==> config.mk <==
export PLATFORM = asap7
export DESIGN_NAME = timer_arbiter
export DESIGN_NICKNAME = d
export VERILOG_FILES = /design/src/rtl/timer_arbiter.sv
export SDC_FILE = /design/constraint.sdc
export NUM_CORES = 1
export LEC_CHECK = 0
export BUFFER_PORTS_ARGS = -buffer_cell BUFx3_ASAP7_75t_R
export CORE_MARGIN = 2
export CORE_UTILIZATION = 55
export CORNER = BC
export CTS_CLUSTER_DIAMETER = 15
export DETAILED_ROUTE_END_ITERATION = 8
export PLACE_DENSITY = 0.84
export SYNTH_ARGS = -nofsm -noshare
export SYNTH_HDL_FRONTEND = slang
export SYNTH_SLANG_ARGS = --single-unit
==> constraint.sdc <==
# times in ps, capacitances in fF
create_clock -name clk -period 567 [get_ports clk]
set_input_delay 56.7 -clock clk [delete_from_list [all_inputs] [get_ports clk]]
set_output_delay 56.7 -clock clk [all_outputs]
set_load 2 [all_outputs]
==> src/rtl/timer_arbiter.sv <==
// timer_arbiter: 4-way arbiter that times each grant for max_bus[i] cycles and pulses done on completion.
// Define TIMER_ARB_RR_EN for round-robin selection; otherwise lowest index wins.
module timer_arbiter #(
    parameter int WIDTH = 16
) (
    input  logic               clk,
    input  logic               nRst,
    input  logic [3:0]         req,
    input  logic [4*WIDTH-1:0] max_bus,
    output logic [3:0]         gnt,
    output logic [3:0]         done,
    output logic               busy,
    output logic [WIDTH-1:0]   cnt
);
    typedef enum logic [1:0] {IDLE, COUNT, DONE} state_t;
    state_t           state;
    logic [WIDTH-1:0] max_q;
    logic [1:0]       win;
    logic [3:0]       win_oh;
`ifdef TIMER_ARB_RR_EN
    logic [1:0] rr_ptr;
    logic [1:0] idx;
    // descending loop so the candidate nearest rr_ptr+1 is written last and wins
    always_comb begin
        win = 2'd0;
        idx = 2'd0;
        for (int k = 3; k >= 0; k--) begin
            idx = rr_ptr + 2'd1 + 2'(k);
            if (req[idx]) win = idx;
        end
    end
`else
    always_comb begin
        win = 2'd0;
        for (int k = 3; k >= 0; k--)
            if (req[k]) win = 2'(k);
    end
`endif
    assign win_oh = 4'b0001 << win;
    always_ff @(posedge clk or negedge nRst) begin
        if (!nRst) begin
            state <= IDLE;
            gnt   <= '0;
            done  <= '0;
            busy  <= 1'b0;
            cnt   <= '0;
            max_q <= '0;
`ifdef TIMER_ARB_RR_EN
            rr_ptr <= 2'd3;
`endif
        end else begin
            done <= '0;
            case (state)
                IDLE: if (|req) begin
                    state <= COUNT;
                    gnt   <= win_oh;
                    max_q <= max_bus[win*WIDTH +: WIDTH];
                    cnt   <= '0;
                    busy  <= 1'b1;
`ifdef TIMER_ARB_RR_EN
                    rr_ptr <= win;
`endif
                end
                // abort beats reach: a dropped request never earns a done pulse
                COUNT: if (~|(req & gnt)) begin
                    state <= IDLE;
                    gnt   <= '0;
                    cnt   <= '0;
                    busy  <= 1'b0;
                end else if (cnt >= max_q) begin
                    state <= DONE;
                    cnt   <= '0;
                end else begin
                    cnt <= cnt + WIDTH'(1);
                end
                DONE: begin
                    state <= IDLE;
                    done  <= gnt;
                    gnt   <= '0;
                    busy  <= 1'b0;
                end
                default: state <= IDLE;
            endcase
        end
    end
endmodule

==> asap7_excerpts/config.mk <==
# Excerpt of asap7/config.mk
# The design's config.mk overrides what is set with ?=.
export DONT_USE_CELLS          = *x1p*_ASAP7* *xp*_ASAP7*
export DONT_USE_CELLS          += SDF* ICG*
export MIN_ROUTING_LAYER       ?= M2
export MIN_CLK_ROUTING_LAYER   ?= M4
export MAX_ROUTING_LAYER       ?= M7
==> asap7_excerpts/tech.lef <==
# Excerpt of asap7/lef/asap7_tech_1x_201209.lef
LAYER M2
  TYPE ROUTING ;
  DIRECTION HORIZONTAL ;
  WIDTH 0.018 ;
  PITCH 0.045 0.036 ;
END M2
LAYER M3
  TYPE ROUTING ;
  DIRECTION VERTICAL ;
  PITCH 0.036 ;
  WIDTH 0.018 ;
END M3
LAYER M4
  TYPE ROUTING ;
  DIRECTION HORIZONTAL ;
  PITCH 0.048 ;
  WIDTH 0.024 ;
END M4
LAYER M5
  TYPE ROUTING ;
  DIRECTION VERTICAL ;
  PITCH 0.048 ;
  WIDTH 0.024 ;
END M5
LAYER M6
  TYPE ROUTING ;
  DIRECTION HORIZONTAL ;
  PITCH 0.064 ;
  WIDTH 0.032 ;
END M6
LAYER M7
  TYPE ROUTING ;
  DIRECTION VERTICAL ;
  PITCH 0.064 ;
  WIDTH 0.032 ;
  TYPE ROUTING ;
  DIRECTION VERTICAL ;
END M7
# Excerpt of asap7/lef/asap7sc7p5t_28_R_1x_220121a.lef
SITE asap7sc7p5t
  CLASS CORE ;
  SIZE 0.054 BY 0.270 ;
END asap7sc7p5t
==> asap7_excerpts/setRC.tcl <==
# Excerpt of asap7/setRC.tcl
# Resistance in kohm and capacitance in fF, per um of wire. Final timing uses extracted values instead.
set_layer_rc -layer M2 -resistance 4.62311E-02 -capacitance 1.84542E-01
set_layer_rc -layer M3 -resistance 3.63251E-02 -capacitance 1.53955E-01
set_layer_rc -layer M4 -resistance 2.03083E-02 -capacitance 1.89434E-01
set_layer_rc -layer M5 -resistance 1.93005E-02 -capacitance 1.71593E-01
set_layer_rc -layer M6 -resistance 1.18619E-02 -capacitance 1.76146E-01
set_layer_rc -layer M7 -resistance 1.25311E-02 -capacitance 1.47030E-01
set_wire_rc -signal -resistance 3.23151E-02 -capacitance 1.73323E-01
set_wire_rc -clock -resistance 5.13971E-02 -capacitance 1.44549E-01
==> asap7_excerpts/cells.lib <==
/* An excerpt, not the whole library; the values are those that the flow read. Cells: for some kinds
   of gate, the type with the most total area after synthesis of run 1. Some cells of the worst
   setup path after synthesis of run 1 are included. Delay tables are given for some arcs of that
   path. Of an arc's conditions, only those that set its delay on the path are kept. Further tables
   are examples, with their first few index points only. Units and nominal conditions, the same in
   each file, are given once. Everything else is left out. */
/* asap7/lib/NLDM/asap7sc7p5t_AO_RVT_FF_nldm_211120.lib.gz */
library (asap7sc7p5t_AO_RVT_FF_nldm_211120) {
  delay_model : table_lookup;
  capacitive_load_unit (1,ff);
  leakage_power_unit : "1pW";
  time_unit : "1ps";
  voltage_unit : "1V";
  nom_temperature : 0;
  nom_voltage : 0.77;
  operating_conditions (PVT_0P77V_0C) {
    process : 1;
    temperature : 0;
    voltage : 0.77;
  }
  lu_table_template (delay_template_7x7_x1) {
    variable_1 : input_net_transition;
    variable_2 : total_output_net_capacitance;
  }
  cell (AO21x1_ASAP7_75t_R) {
    area : 0.08748;
    leakage_power () {
      value : 82.0151;
    }
    pin (Y) {
      direction : output;
      function : "(A1 * A2) + (B)";
    }
    pin (A1) {
      direction : input;
      capacitance : 0.620008;
    }
    pin (A2) {
      direction : input;
      capacitance : 0.634173;
    }
    pin (B) {
      direction : input;
      capacitance : 0.634463;
    }
  }
  cell (AOI22x1_ASAP7_75t_R) {
    area : 0.1458;
    pin (Y) {
      direction : output;
      function : "(!A1 * !B1) + (!A1 * !B2) + (!A2 * !B1) + (!A2 * !B2)";
      timing () {
        related_pin : "B1";
        timing_sense : negative_unate;
        timing_type : combinational;
        when : "(!A1 * A2 * B2)";
        cell_rise (delay_template_7x7_x1) {
          index_1 ("5, 10, 20, 40, 80, 160, 320");
          index_2 ("0.72, 1.44, 2.88, 5.76, 11.52, 23.04, 46.08");
          values ( \
            "9.34232, 11.2018, 14.8912, 22.2133, 36.8009, 65.9576, 124.232", \
            "10.5773, 12.4419, 16.1565, 23.4843, 38.0849, 67.2345, 125.506", \
            "12.6833, 14.7445, 18.5666, 25.919, 40.5605, 69.7444, 128.025", \
            "15.7451, 18.2002, 22.6703, 30.6027, 45.394, 74.5729, 132.813", \
            "20.14, 23.2298, 28.5392, 38.1786, 54.736, 84.2005, 142.739", \
            "26.7339, 30.5944, 37.344, 49.2825, 68.9387, 102.392, 162.352", \
            "37.0937, 41.9994, 50.633, 65.3284, 90.0051, 130.043, 198.994" \
          );
        }
      }
    }
    pin (A1) {
      direction : input;
      capacitance : 1.19891;
    }
    pin (A2) {
      direction : input;
      capacitance : 1.33496;
    }
    pin (B1) {
      direction : input;
      capacitance : 1.10319;
    }
    pin (B2) {
      direction : input;
      capacitance : 1.24856;
    }
  }
}
/* asap7/lib/NLDM/asap7sc7p5t_SIMPLE_RVT_FF_nldm_211120.lib.gz */
library (asap7sc7p5t_SIMPLE_RVT_FF_nldm_250407) {
  lu_table_template (delay_template_7x7) {
    variable_1 : input_net_transition;
    variable_2 : total_output_net_capacitance;
  }
  cell (AND2x2_ASAP7_75t_R) {
    area : 0.08748;
    cell_leakage_power : 91.3895;
    leakage_power () {
      value : 91.3895;
    }
    pin (Y) {
      direction : output;
      function : "(A * B)";
    }
    pin (A) {
      direction : input;
      capacitance : 0.565527;
    }
    pin (B) {
      direction : input;
      capacitance : 0.577011;
    }
  }
  cell (OR5x1_ASAP7_75t_R) {
    area : 0.11664;
    pin (Y) {
      direction : output;
      function : "(A) + (B) + (C) + (D) + (E)";
      timing () {
        related_pin : "D";
        timing_sense : positive_unate;
        timing_type : combinational;
        cell_fall (delay_template_7x7) {
          index_1 ("5, 10, 20, 40, 80, 160, 320");
          index_2 ("0.72, 1.44, 2.88, 5.76, 11.52, 23.04, 46.08");
          values ( \
            "31.0154, 34.1902, 39.3472, 47.8413, 62.5728, 89.858, 143.277", \
            "31.9488, 35.1254, 40.2692, 48.7728, 63.4906, 90.7866, 144.206", \
            "33.6021, 36.7786, 41.9195, 50.4247, 65.15, 92.4509, 145.871", \
            "36.3921, 39.5975, 44.7668, 53.2798, 68.0244, 95.3381, 148.739", \
            "40.2084, 43.5131, 48.8743, 57.6098, 72.5667, 99.9795, 153.383", \
            "46.3699, 49.8347, 55.3851, 64.3203, 79.5006, 107.21, 160.851", \
            "57.3596, 61.1592, 67.1435, 76.5934, 92.1576, 120.086, 173.673" \
          );
        }
      }
    }
    pin (A) {
      direction : input;
      capacitance : 0.56734;
    }
    pin (B) {
      direction : input;
      capacitance : 0.522478;
    }
    pin (C) {
      direction : input;
      capacitance : 0.520474;
    }
    pin (D) {
      direction : input;
      capacitance : 0.52088;
    }
    pin (E) {
      direction : input;
      capacitance : 0.561649;
    }
  }
}
/* asap7/lib/NLDM/asap7sc7p5t_SEQ_RVT_FF_nldm_220123.lib */
library (asap7sc7p5t_SEQ_RVT_FF_nldm_220123) {
  power_lut_template (passive_power_template_7x1) {
    variable_1 : input_transition_time;
  }
  cell (DFFASRHQNx1_ASAP7_75t_R) {
    area : 0.37908;
    leakage_power () {
      value : 190.671;
    }
    pin (QN) {
      direction : output;
      function : "IQN";
    }
    pin (CLK) {
      direction : input;
      capacitance : 0.503152;
      internal_power () {
        when : "(!D * !RESETN * !SETN * !QN)";
        rise_power (passive_power_template_7x1) {
          index_1 ("5, 10, 20");
          values ( \
            "0.3345, 0.32966, 0.324972" \
          );
        }
      }
    }
    pin (D) {
      direction : input;
      capacitance : 0.623429;
    }
    pin (RESETN) {
      direction : input;
      capacitance : 0.802909;
    }
    pin (SETN) {
      direction : input;
      capacitance : 1.16446;
    }
    ff (IQN,IQNN) {
      clear : "!SETN";
      clocked_on : "CLK";
      next_state : "!D";
      preset : "!RESETN";
    }
  }
}
-- Cells and area after synthesis of run 1, for the excerpt's cell types
- instances and area (cell ; number ; area of all instances (um^2)):
    DFFASRHQNx1 ; 43 ; 16.300
    AND2x2 ; 58 ; 5.074
    AO21x1 ; 38 ; 3.324
    AOI22x1 ; 3 ; 0.437
    OR5x1 ; 3 ; 0.350
    types not in the excerpt (28) ; 191 ; 17.963
    total ; 336 ; 43.448

-- Slew, load and delay along the worst setup path after synthesis of run 1
No wires, ideal clock.
- path kind: in2reg
- arrival at the input port: 56.7 ps
- arc by arc (cell ; arc ; edge in and out ; input transition (ps) ; load capacitance (fF) ; arc delay (ps) ; output arrival (ps)):
    OR4x2 ; D to Y ; rise to rise ; 0.0 ; 2.37 ; 12.7 ; 69.4
    OAI21x1 ; A2 to Y ; rise to fall ; 10.1 ; 3.41 ; 12.6 ; 82.1
    OR5x1 ; D to Y ; fall to fall ; 20.7 ; 1.33 ; 36.4 ; 118.4
    BUFx6f ; A to Y ; fall to fall ; 14.9 ; 7.42 ; 17.3 ; 135.7
    OR4x2 ; C to Y ; fall to fall ; 9.9 ; 3.24 ; 36.0 ; 171.7
    OR3x1 ; C to Y ; fall to fall ; 17.0 ; 1.74 ; 25.3 ; 197.0
    AOI22x1 ; B1 to Y ; fall to rise ; 14.1 ; 0.62 ; 11.2 ; 208.1
- data arrival time: 208.1 ps
- data required time: 551.6 ps
- setup slack: 343.5 ps

==> results of run 1 <==
## worst max-delay path, stage by stage, from the launching register on
cell                     delay [ps]
DFFASRHQNx1_ASAP7_75t_R          66
INVx2_ASAP7_75t_R                15
OAI21x1_ASAP7_75t_R              15
OR5x1_ASAP7_75t_R                58
OR4x2_ASAP7_75t_R                44
OR3x1_ASAP7_75t_R                26
AOI22x1_ASAP7_75t_R              12
## per-stage QoR
| stage | total power [uW] | hold WS (ps) | util, % | instance area [um^2] |
|---|---|---|---|---|
| 2_1_floorplan | 384.3 | 36.86 | - | 45.29 |
| 3_3_place_gp | 417.0 | 37.82 | 71.05 | 54.03 |
| 3_5_place_dp | 419.9 | 38.82 | 71.05 | 54.03 |
| 4_1_cts | 486.9 | 25.70 | 72.16 | 54.88 |
| 5_1_grt | 504.0 | 20.34 | 72.16 | 54.88 |
| 6_report | 486.1 | 18.23 | 72.16 | 54.88 |
## sequential cells by signal, indices dropped and copies added, names as in the netlist
signal  cells
max_q      16
busy        1
gnt         4
cnt        16
done        4
state       2
## area by class of cell
cell class | instances | share of cell area [%]
Tie cell | 43 | 3.427
Sequential cell | 43 | 29.70
Clock buffer | 7 | 1.408
Timing Repair Buffer | 94 | 14.98
Inverter | 48 | 3.852
Multi-Input combinational cell | 228 | 43.09
Tap cell | 64 | 3.401
Clock inverter | 1 | 0.1328
## power breakdown
part	total [uW]	switching (uW)	internal, uW
registers	167	31.0	136
clock network	69.2	36.3	32.8
logic	250	118	132
## cells in the final DEF, fill, tap and decap left out, types with 3 or more instances in the layout
master,synthesis,final
AOI22x1_ASAP7_75t_R,3,3
AO21x1_ASAP7_75t_R,38,38
OR4x2_ASAP7_75t_R,3,3
BUFx2_ASAP7_75t_R,12,5
OR3x1_ASAP7_75t_R,20,20
XNOR2x2_ASAP7_75t_R,15,15
TIEHIx1_ASAP7_75t_R,1,43
OR5x1_ASAP7_75t_R,3,3
DFFASRHQNx1_ASAP7_75t_R,43,43
AO22x1_ASAP7_75t_R,5,5
INVx1_ASAP7_75t_R,47,47
NAND2x1_ASAP7_75t_R,11,11
NOR2x1_ASAP7_75t_R,5,5
BUFx3_ASAP7_75t_R,2,94
OAI21x1_ASAP7_75t_R,10,10
OA21x2_ASAP7_75t_R,5,5
OA211x2_ASAP7_75t_R,20,20
AND3x1_ASAP7_75t_R,13,13
AND4x1_ASAP7_75t_R,4,4
AND2x2_ASAP7_75t_R,58,58
## per-layer routing
metal	up-vias	GRT usage, %
M1	1344	-
M2	1716	14.89
M3	241	11.76
M4	47	4.664
M5	0	2.842
M6	0	0
M7	-	0
## path summary, 6_finish.rpt
kind | start | endpoint | depth (start not counted)
max in group asynchronous | nRst | state[0] | 1
min in group clk | busy | busy | 1
hold / removal | nRst | done[0] | 1
setup reg to reg | state[0] | cnt[15] | 6
setup / recovery | state[0] | cnt[15] | 6
hold reg to reg | busy | busy | 1
## cell families (layout without fill, tap and decap cells)
group,Yosys count,after routing,synth area share [%]
and+or+nand+nor,121,121,25.30
AOI/OAI and AO/OA,89,89,22.62
buffers and inverters,64,150,7.953
DFF,43,43,37.52
xor gates and xnor gates,16,16,5.906
adders and majority gates,2,2,0.6040
other,1,43,0.1007
==> results by stage, run 1 <==
Worst setup path:
- In this run the worst path has a maximum fanout of 10.
- The flop-to-flop setup slack is around 320 ps.
- The worst endpoint data arrival time is between 200 and 300 ps.
- The critical path is of the flop to flop type.
- The required time of the critical path is slightly below 600 ps.
- STA classifies the critical path startpoint as a flop.
- STA classifies the critical path endpoint as a flop.

Timing:
- The number of endpoints with negative hold slack in the final report is 0.
- Static timing analysis puts the maximum clock frequency at roughly 4000 MHz.
- Subtracting the final worst setup slack from the clock period gives around 250 ps.
- Setup repair after global routing left no endpoint under its margin.
- The final worst-path setup slack is around 320 ps.
- Setup violations remaining at the end of the flow were counted as 0.
- The final count of pins violating max slew is 0.
- The tightest slew margin relative to the limit is 53.96%.
- At the pin with the least slew margin, the transition time is ~150 ps.
- In the final timing run, aggregate negative setup slack is 0 ps.
- Between clock sinks in the finished design, the worst skew comes to roughly 4.0 ps.
- The fraction of the cycle the final worst path needs is between 40% and 50%.

Synth:
- Among all cell types in the netlist, the one instantiated most often is AND2x2_ASAP7_75t_R.
- Synthesis produced a netlist whose cell count is 336.
- Counting flops with an async set or reset pin after synthesis yields a share of 100.0%.
- By area the synthesized netlist is led by DFFASRHQNx1_ASAP7_75t_R, AND2x2_ASAP7_75t_R, AO21x1_ASAP7_75t_R.
- The count of cell types in the netlist is 33.
- Summing every instance area after synthesis gives between 40 and 50 um^2.
- The top-area cell type share of the netlist area is 37.52%.
- The number of warning messages in the yosys log is 1.
- Each instance of the synthesized netlist takes up on average roughly 0.13 um^2.
- In the synthesized netlist the dominant register cell turns out to be DFFASRHQNx1_ASAP7_75t_R.
- The sequential share of the synthesized area is between 30 and 40%.
- The number of storage elements in the synthesis netlist is 43.
- Ranked by instance count, the synthesized netlist is headed by AND2x2_ASAP7_75t_R, INVx1_ASAP7_75t_R, DFFASRHQNx1_ASAP7_75t_R, AO21x1_ASAP7_75t_R.
- The largest area contributor in the netlist is DFFASRHQNx1_ASAP7_75t_R.

Route:
- The DRC violation count after routing is 0.
- The detailed router's first-iteration violation count is between 100 and 150.
- For this block, wires on M2 add up to 348 um.
- The total routed wirelength is about 950 um.
- Once detail routing completed, the nets flagged for antenna violations numbered 0.
- The routed layout has between 3,000 and 4,000 vias.
- Detailed routing placed a total of ~400 um of wire on M3.
- The detailed-routing iteration count for the pre-antenna-repair pass is 4.
- The highest layer used for signal routing is M5.
- After detailed routing, the number of vias per cell comes to between 6 and 7.
- The average detailed-routed wire length per instance is 1.795 um.
- The total length of routed M4 wires is 152 um.

Pwr:
- Power spread over the standard cell area amounts to a little under 9000 nW/um^2.
- The static leakage is about 0.032 uW.
- Across the VDD grid, the largest voltage drop is 0.003305 V.

Floorplanning:
- For this configuration, the core starts out at a cell density of 57.13%.
- The die span in x is 12.89 um.
- The vertical die dimension is around 13 um.
- The placeable core area is ~76 um^2.
- The floorplan has 32 rows.
- The number of I/O pins is 95.
- The die covers around 170 um^2.

Cells and area:
- The post-route netlist has a little under half of its cells at a drive strength greater than 1.
- The combined area of the multi-input logic cells is approximately 24 um^2.
- Compared with the post-synthesis result, the final layout area differs by 26.31%.
- The repair_antennas step left the layout with diodes totalling 0.
- Counting the fill cells in the layout gives 417.
- The final layout net count is 533.
- In the final layout, flip-flops and latches occupy ~16 um^2.
- After the flow finishes, the layout carries non-filler instances totaling 528.

GRT:
- Entering global routing, the biggest net connects 44 pins.
- The number of global-route vias before repair is between 3,000 and 4,000.
- The global route total overflow is 0.
- Global routing used just under 7% of the available tracks.
- The first global-routing pass estimated 1510 um of wire.

Clock network:
- The root buffer selected by CTS is BUFx2_ASAP7_75t_R.
- The count of clock tree sinks is 43.
- The clock reaches the later pin of the worst-skew pair after 40 ps.
- The number of H-tree branching levels is 2.
- The TritonCTS buffer count is 5.
- The CTS tree is built.
- In this run the post-CTS setup repair buffer count came out at 0.
- The number of cells upsized or downsized after cts is 0.
- In this run, post-CTS hold repair placed 0 buffers.
- The CTS clock-pin slew for the worst setup and hold paths is between 20 and 30 ps.
- The maximum number of buffers from clock root to sink is 2.

Place:
- The wire-length estimate of the detail-placed layout is between 800 and 900 um.
- Input and output buffers added on the ports amount to 94.
- The placement-stage worst setup slack is 307.6 ps.
- In this run, placement finished with an instance count of 520.
- The global placer's final weighted congestion is about 0.6.

Status:
- The flow ran to the end, and the final reports show no timing, DRC or antenna violations.

Flow run:
- The total of max-cap violations is 0.

Worst hold path:
- The class of the tightest hold or removal check is primary input to async pin.
Power figures use the tool's default switching activity.
==> run 2, diff against run 1 <==
--- a/config.mk
+++ b/config.mk
@@ -7,11 +7,11 @@
 export LEC_CHECK = 0
 export BUFFER_PORTS_ARGS = -buffer_cell BUFx3_ASAP7_75t_R
 export CORE_MARGIN = 2
-export CORE_UTILIZATION = 55
+export CORE_UTILIZATION = 49
 export CORNER = BC
 export CTS_CLUSTER_DIAMETER = 15
 export DETAILED_ROUTE_END_ITERATION = 8
-export PLACE_DENSITY = 0.84
+export PLACE_DENSITY = 0.79
 export SYNTH_ARGS = -nofsm -noshare
 export SYNTH_HDL_FRONTEND = slang
 export SYNTH_SLANG_ARGS = --single-unit
==> constraint.sdc (replaced) <==
# times in ps, capacitances in fF
create_clock -name clk -period 201 [get_ports clk]
set_input_delay 20.1 -clock clk [delete_from_list [all_inputs] [get_ports clk]]
set_output_delay 20.1 -clock clk [all_outputs]
set_load 2 [all_outputs]
==> run 2 against run 1 <==
Non-clock buffer count rose by 45. Sequential power rose to 2.7 times the previous value. Hold slack got worse by 11 ps. The flow now finishes with violations (negative setup slack). Count of clock-buffer cells in the layout rose by 1. Largest power group unchanged. Largest cell class unchanged. Final cell count rose by 9.5%. Worst setup slack got worse by 330 ps. Sequential share of layout area fell by 2.3 points. Core utilization fell by 2.8 points. Highest routed layer unchanged.
==> results by stage, run 2 (synthesized netlist as in run 1, its figures left out) <==
Status:
- The flow ran to the end, but the final reports show violations.
- The checks that failed: negative setup slack.

Place:
- The number of placed instances with taps included came to 562 (+8.1%).
- The number of buffers added on ports is 94 (unchanged).
- The post-detailed-placement half-perimeter wirelength was 854.5 um (+6.1%).
- The placement-stage cell area came to 57.68 um^2 (+6.7%).
- The global placer's final weighted congestion was 0.6050 (+3.2%).
- The placement-stage worst setup slack is -12.63 ps (-320.2 ps).

Clock network:
- The clock latency on the worst-skew pair is 40 ps (about the same).
- The CTS clock-pin slew for the worst setup and hold paths is 28 ps (about the same).
- The TritonCTS buffer count came to 5 (unchanged).
- The maximum number of buffers from clock root to sink is 2 (unchanged).
- TritonCTS built the clock tree.
- The tree is rooted in a BUFx2_ASAP7_75t_R.
- The number of H-tree branching levels is 2 (unchanged).
- The count of clock tree sinks is 43 (unchanged).

Timing:
- The final setup violation count was 9 (+9).
- The fraction of the cycle the final worst path needs is 106.0% (+62 points).
- The final worst-path setup slack was -12.16 ps (-328.5 ps).
- The final count of pins violating max slew is 0 (unchanged).
- The post-layout minimum cycle time is 213.2 ps (-37.50 ps).
- The number of endpoints with negative hold slack in the final report came to 0 (unchanged).
- The transition at the pin with the smallest max-transition slack came to 103.6 ps (-43.73 ps).
- The tightest slew margin relative to the limit is 67.63% (+14 points).
- The maximum operating frequency is 4691 MHz (+18%).
- The maximum clock skew at final layout is 4.105 ps (+0.1459 ps).
- Setup repair after global routing could not meet its margin everywhere.

Worst hold path:
- The tightest min-delay check is of the primary input to async pin type.

Pwr:
- The net switching power of the design was 546.9 uW (+200%).
- The switching portion of total power was 37.25% (-0.88 points).
- The power per cell area is 24,700 nW/um^2 (+180%).
- The static leakage is 0.03733 uW (+18%).
- The worst-case vdd ir drop is 0.006380 V (+93%).
- The clock group share of total power is 12.6% (-1.6 points).
- The cell internal power dissipation came to 921.3 uW (+210%).
- The relative contribution of combinational cells to total power is 56.9% (+5.5 points).
- The sequential cell fraction of total power came to 30.5% (-3.8 points).
- The total power consumption of the routed design is 1468 uW (+200%).

Floorplanning:
- The placeable core area is 85.76 um^2 (+13%).
- The die span in x is 13.42 um (+4.1%).
- The number of I/O pins is 95 (unchanged).
- The vertical die dimension is 13.42 um (+4.1%).
- The die outline area is 180.0 um^2 (+8.4%).
- The cell row count is 34 (+6.3%).
- The initial standard-cell utilization of the core is 50.66% (-6.5 points).

Route:
- The detailed-route vias per instance is 6.280 (-0.96%).
- The detailed router's first-iteration violation count is 113 (+11%).
- The count of vias placed by the detailed router came to 3,630 (+8.4%).
- The total routed wirelength is 1024 um (+8.0%).
- The count of antenna-violating nets left after detailed routing is 0 (unchanged).
- The average detailed-routed wire length per instance is 1.772 um (-1.3%).
- The detailed-routing iteration count for the pre-antenna-repair pass is 4 (unchanged).
- The DRC violation count after routing is 0 (unchanged).

GRT:
- The layer carrying the most global-route usage is M2.
- The M4 usage in global routing is 4.412% (-0.25 points).
- The number of global-route vias before repair is 3,315 (+8.8%).
- The wire length of the first global-routing pass is 1646 um (+9.0%).
- The M2 track demand over resource is 14.74% (-0.16 points).
- The global-route usage over all layers is 6.870% (-0.0096 points).
- The largest net degree at the start of global routing was 44 (unchanged).
- The global route total overflow is 0 (unchanged).
- The global routing M3 resource utilization is 12.16% (+0.39 points).

Worst setup path:
- The kind of critical path is flop to flop.
- The required time of the critical path is 227 ps (-366 ps).
- The worst endpoint data arrival time is 239 ps (-38 ps).
- The largest driver fanout on the critical path is 7 (-3).
- The critical path ends at cnt[15].
- The endpoint of the lowest-slack register-to-register path is cnt[15].
- In this run the critical register-to-register path is launched from cnt[0].
- STA classifies the critical path endpoint as a flop.
- The flop-to-flop setup slack is -12 ps (-328 ps).
- The sort of element at the start of the critical path is a flop.
- The startpoint of the worst setup timing path is cnt[0].
- The cell depth of the worst flop-to-flop path is 5 (-1).

Cells and area:
- The post-layout instance area is 59.44 um^2 (+8.3%).
- The largest registers in the layout are cnt (16), max_q (16).
- The final layout net count is 579 (+8.6%).
- The count of filler cells inserted in the layout was 466 (+12%).
- The final cell utilization of the core was 69.31% (-2.8 points).
- Leaving out fill and tap cells, the most frequent cell in the layout is BUFx3_ASAP7_75t_R.
- The fraction of layout cells with a size suffix above 1 is 51.57% (+5.4 points).
- From synthesis to final layout, the design area changed by 36.81%.
- The antenna diode count is 0 (unchanged).
- The library cells used most frequently in the layout, excluding fill and tap cells, are BUFx3_ASAP7_75t_R, AND2x2_ASAP7_75t_R, INVx1_ASAP7_75t_R.
- The number of cells in the finished layout apart from fillers was 578 (+9.5%).

Flow run:
- The total of max-cap violations was 0 (unchanged).
==> run 2: what timing repair did <==
| item | 4_1_cts | 5_1_grt |
|---|---|---|
| endpoints found under the setup margin | 18 | 15 |
| endpoints found under the hold margin | 43 | 2 |
| setup buffers | 4 | 2 |
| pin swaps | 8 | 10 |
| resized for setup | 2 | 2 |
| cloned | 1 | 0 |
| hold buffers | 1 | 1 |
==> run 2: layout make-up <==
class | instances | area (um^2) | area share, %
tie | 43 | 1.881 | 3.164
sequential | 43 | 16.30 | 27.42
clock buffer | 8 | 0.7873 | 1.325
multi-input combinational | 229 | 24.04 | 40.45
tap | 68 | 1.983 | 3.336
inverter | 48 | 2.143 | 3.606
timing repair buffer | 139 | 12.31 | 20.70
==> run 2: metal layers <==
layer | vias to the layer above | wire [um]
M5 | 0 | 56
M7 | - | 0
M2 | 1880 | 351
M3 | 260 | 451
M1 | 1438 | -
M6 | 0 | 0
M4 | 52 | 164
==> run 2: critical path, stage by stage (launching register included) <==
cell	delay (ps)
DFFASRHQNx1_ASAP7_75t_R	47
OR3x1_ASAP7_75t_R	25
OR5x2_ASAP7_75t_R	50
OR4x2_ASAP7_75t_R	38
OR3x1_ASAP7_75t_R	26
AOI22x1_ASAP7_75t_R	12
==> run 2: how the worst min path moves through the flow <==
stage / startpoint / endpoint / slack [ps] / cells after the start
after floorplan: nRst / busy / 3 / 0
after global placement: nRst / cnt[0] / 36 / 1
after detailed placement: nRst / cnt[2] / 36 / 1
after CTS: nRst / cnt[2] / 1 / 2
after global routing: nRst / done[3] / 10 / 3
final: nRst / done[3] / 7 / 3
==> run 2: power groups by stage <==
stage	logic [uW]	registers (uW)	clock network [uW]
floorplan	632	457	0
global placement	812	456	0
detailed placement	821	458	0
CTS	836	449	186
global route	876	455	195
finish	835	448	185
==> run 2: per-stage QoR <==
stage / hold WS (ps) / TNS, ps
6_report: 7.053 / -52.76
5_1_grt: 9.838 / -115.6
4_1_cts: 1.257 / -50.10
3_5_place_dp: 36.27 / -63.57
3_3_place_gp: 36.01 / -32.55
2_1_floorplan: 3.197 / -91.78
==> run 3, diff against run 2 <==
==> config.mk (replaced) <==
export PLATFORM = asap7
export DESIGN_NAME = timer_arbiter
export DESIGN_NICKNAME = d
export VERILOG_FILES = /design/src/rtl/timer_arbiter.sv
export SDC_FILE = /design/constraint.sdc
export NUM_CORES = 1
export LEC_CHECK = 0
export CORE_MARGIN = 2
export CORE_UTILIZATION = 55
export CORNER = BC
export CTS_CLUSTER_DIAMETER = 15
export DETAILED_ROUTE_END_ITERATION = 8
export DONT_BUFFER_PORTS = 1
export PLACE_DENSITY = 0.76
export SYNTH_ARGS = -nofsm -noshare
export SYNTH_HDL_FRONTEND = slang
export SYNTH_SLANG_ARGS = --single-unit
==> run 3 against run 2 <==
The flow still finishes with violations (negative setup slack). Die area fell by 7.7%. Core utilization fell by 0.43 points. Sequential share of layout area is 3.7 points higher. First-iteration DRC count down 12%. Via count shrank 8.0%. Critical path depth increased by 2. Worst setup slack gained 5.9 ps. Clock power is essentially flat. Cell area is 12% lower. Global-route usage rose by 0.23 points. Final cell count fell by 14%. Total power decreased by 2.0%.
==> results by stage, run 3 (synthesized netlist as in run 1, its figures left out) <==
GRT:
- The global route total overflow was 0 (unchanged).
- The number of global-route vias before repair is 2,952 (-11%).
- The global-route usage over all layers is 7.105% (+0.23 points).
- The wire length of the first global-routing pass is 1532 um (-6.9%).
- The largest net degree at the start of global routing is 44 (unchanged).

Worst setup path:
- The critical path is of the flop to flop type.
- The largest driver fanout on the critical path is 7 (unchanged).
- The worst setup path is captured at a flop.
- The critical path buffer and inverter count is 1 (+1).
- The worst setup path is launched from a flop.
- The slowest cell on the critical path is DFFASRHQNx1_ASAP7_75t_R.
- The worst endpoint data arrival time was 235 ps (-5 ps).
- The required time of the critical path is 229 ps (about the same).
- The kind of cell with the highest combined delay along the critical path is compound AO/OA/AOI/OAI gates.
- The delay of the slowest cell on the worst path is 52 ps (+3 ps).
- The signal on the critical path passes through XOR2x2 > AO221x1 > AO31x2 > AO221x1 > BUFx3 > AO31x2 > AND2x2.

Timing:
- The maximum operating frequency was 4824 MHz (+2.8%).
- The final setup violation count came to 11 (+2).
- The post-layout minimum cycle time came to 207.3 ps (-5.858 ps).
- The final worst-path setup slack was -6.300 ps (+5.858 ps).
- The fraction of the cycle the final worst path needs is 103.1% (-2.9 points).
- Setup repair after global routing could not meet its margin everywhere.
- The tightest slew margin relative to the limit is 57.26% (-10 points).
- The transition at the pin with the smallest max-transition slack came to 136.8 ps (+33.18 ps).
- The final count of pins violating max slew was 0 (unchanged).
- The maximum clock skew at final layout was 3.835 ps (-0.2702 ps).
- The number of endpoints with negative hold slack in the final report is 0 (unchanged).

Route:
- The count of vias placed by the detailed router was 3,338 (-8.0%).
- The total routed wirelength is 987 um (-3.6%).
- The detailed-route vias per instance is 6.730 (+7.2%).
- The DRC violation count after routing is 0 (unchanged).
- The length of routed M3 wiring is 433 um (-4.0%).
- The detailed router's first-iteration violation count is 99 (-12%).
- The average detailed-routed wire length per instance is 1.990 um (+12%).
- The count of antenna-violating nets left after detailed routing came to 0 (unchanged).
- The total length of routed M4 wires is 176 um (+7.3%).
- The detailed-routing iteration count for the pre-antenna-repair pass is 4 (unchanged).
- The wire length on M2 is 331 um (-5.7%).

Clock network:
- The count of clock tree sinks is 43 (unchanged).
- The number of H-tree branching levels is 2 (unchanged).
- The CTS tree is built.
- The maximum number of buffers from clock root to sink is 2 (unchanged).
- The clock latency on the worst-skew pair is 40 ps (about the same).
- The root buffer cell chosen for the clock tree is BUFx2_ASAP7_75t_R.
- The TritonCTS buffer count is 5 (unchanged).
- The CTS clock-pin slew for the worst setup and hold paths came to 28 ps (about the same).

Cells and area:
- The fraction of layout cells with a size suffix above 1 was 42.82% (-8.7 points).
- The count of filler cells inserted in the layout is 395 (-15%).
- The final layout net count is 501 (-13%).
- Relative to the synthesized area, the layout overhead comes to 20.57%.
- The combined area of the multi-input logic cells was 24.03 um^2 (about the same).
- The library cell used most frequently in the layout, excluding fill and tap cells, is AND2x2_ASAP7_75t_R.
- The storage element area is 16.30 um^2 (unchanged).
- The antenna diode count is 0 (unchanged).
- In the layout the commonest cells are AND2x2_ASAP7_75t_R, BUFx3_ASAP7_75t_R, INVx1_ASAP7_75t_R.
- The final cell utilization of the core is 68.88% (-0.43 points).
- In the final layout, the registers with the most flip-flops are cnt (16), max_q (16).

Floorplanning:
- The die outline area is 166.1 um^2 (-7.7%).
- The initial standard-cell utilization of the core came to 57.13% (+6.5 points).
- The placeable core area was 76.05 um^2 (-11%).
- The cell row count came to 32 (-5.9%).
- The number of I/O pins is 95 (unchanged).
- The vertical die dimension is 12.89 um (-3.9%).
- The die span in x was 12.89 um (-3.9%).

Pwr:
- The worst-case vdd ir drop is 0.006114 V (-4.2%).
- The power per cell area is 27,460 nW/um^2 (+11%).
- The static leakage is 0.03170 uW (-15%).
- The total power consumption of the routed design is 1438 uW (-2.0%).

Place:
- The placement-stage worst setup slack was -11.82 ps (+0.8131 ps).
- The post-detailed-placement half-perimeter wirelength is 813.8 um (-4.8%).
- The number of buffers added on ports is 0 (-100%).
- The global placer's final weighted congestion is 0.5574 (-7.9%).

Flow run:
- The total of max-cap violations is 0 (unchanged).

Status:
- The checks that failed: negative setup slack.
- The run finished, with violations left.

Worst hold path:
- The worst hold path belongs to the class primary input to async pin.
## run 3: power by group
part | internal [uW] | switching, uW | leakage, uW
clock network | 84.7 | 101 | 0.000565
registers | 383 | 65.6 | 0.00461
logic | 426 | 378 | 0.0265
## run 3: cell type report
| class | instances | area share, % |
|---|---|---|
| Tie cell | 43 | 3.590 |
| Sequential cell | 43 | 31.12 |
| Tap cell | 64 | 3.562 |
| Inverter | 48 | 4.119 |
| Multi-Input combinational cell | 229 | 45.87 |
| Clock buffer | 8 | 1.503 |
| Timing Repair Buffer | 61 | 10.24 |
## run 3: worst reg2reg max path, stage by stage (launching register included)
cell and delay, ps:
DFFASRHQNx1_ASAP7_75t_R 52, XOR2x2_ASAP7_75t_R 28, AO221x1_ASAP7_75t_R 15, AO31x2_ASAP7_75t_R 18, AO221x1_ASAP7_75t_R 27, BUFx3_ASAP7_75t_R 16, AO31x2_ASAP7_75t_R 23, AND2x2_ASAP7_75t_R 18
## run 3: per-layer routing
metal	track usage [%]	up-vias	share of wire [%]
M3	12.68	265	44
M6	0	0	0
M7	0	-	0
M1	-	1282	-
M4	5.286	51	18
M5	2.450	0	4.6
M2	14.76	1740	34
## run 3: worst paths after layout
check                        from        end  slack, ps  depth (start not counted)
setup / recovery           cnt[4]     cnt[6]         -6                          7
hold / removal               nRst     cnt[2]        0.2                          1
setup reg to reg           cnt[4]     cnt[6]         -6                          7
hold reg to reg              busy       busy         38                          1
max in group asynchronous    nRst  max_q[13]        171                          1
min in group clk           req[0]     gnt[3]          1                          4
## run 3: stage by stage
step	area [um^2]	cells	setup TNS (ps)	hold slack, ps
floorplan	45.34	378	-91.78	3.197
global placement	50.10	474	-22.10	5.250
detailed placement	50.10	474	-39.13	4.905
CTS	52.07	493	-49.80	0.7113
global route	52.39	496	-107.3	0.009805
finish	52.39	496	-52.39	0.1611
## run 3: what timing repair did
action | CTS | global route
pin swaps | 5 | 12
gates cloned | 1 | 0
hold endpoints to repair | 45 | 1
resized for setup | 2 | 3
hold buffers | 5 | 1
endpoints found under the setup margin | 13 | 18
setup buffers | 5 | 2
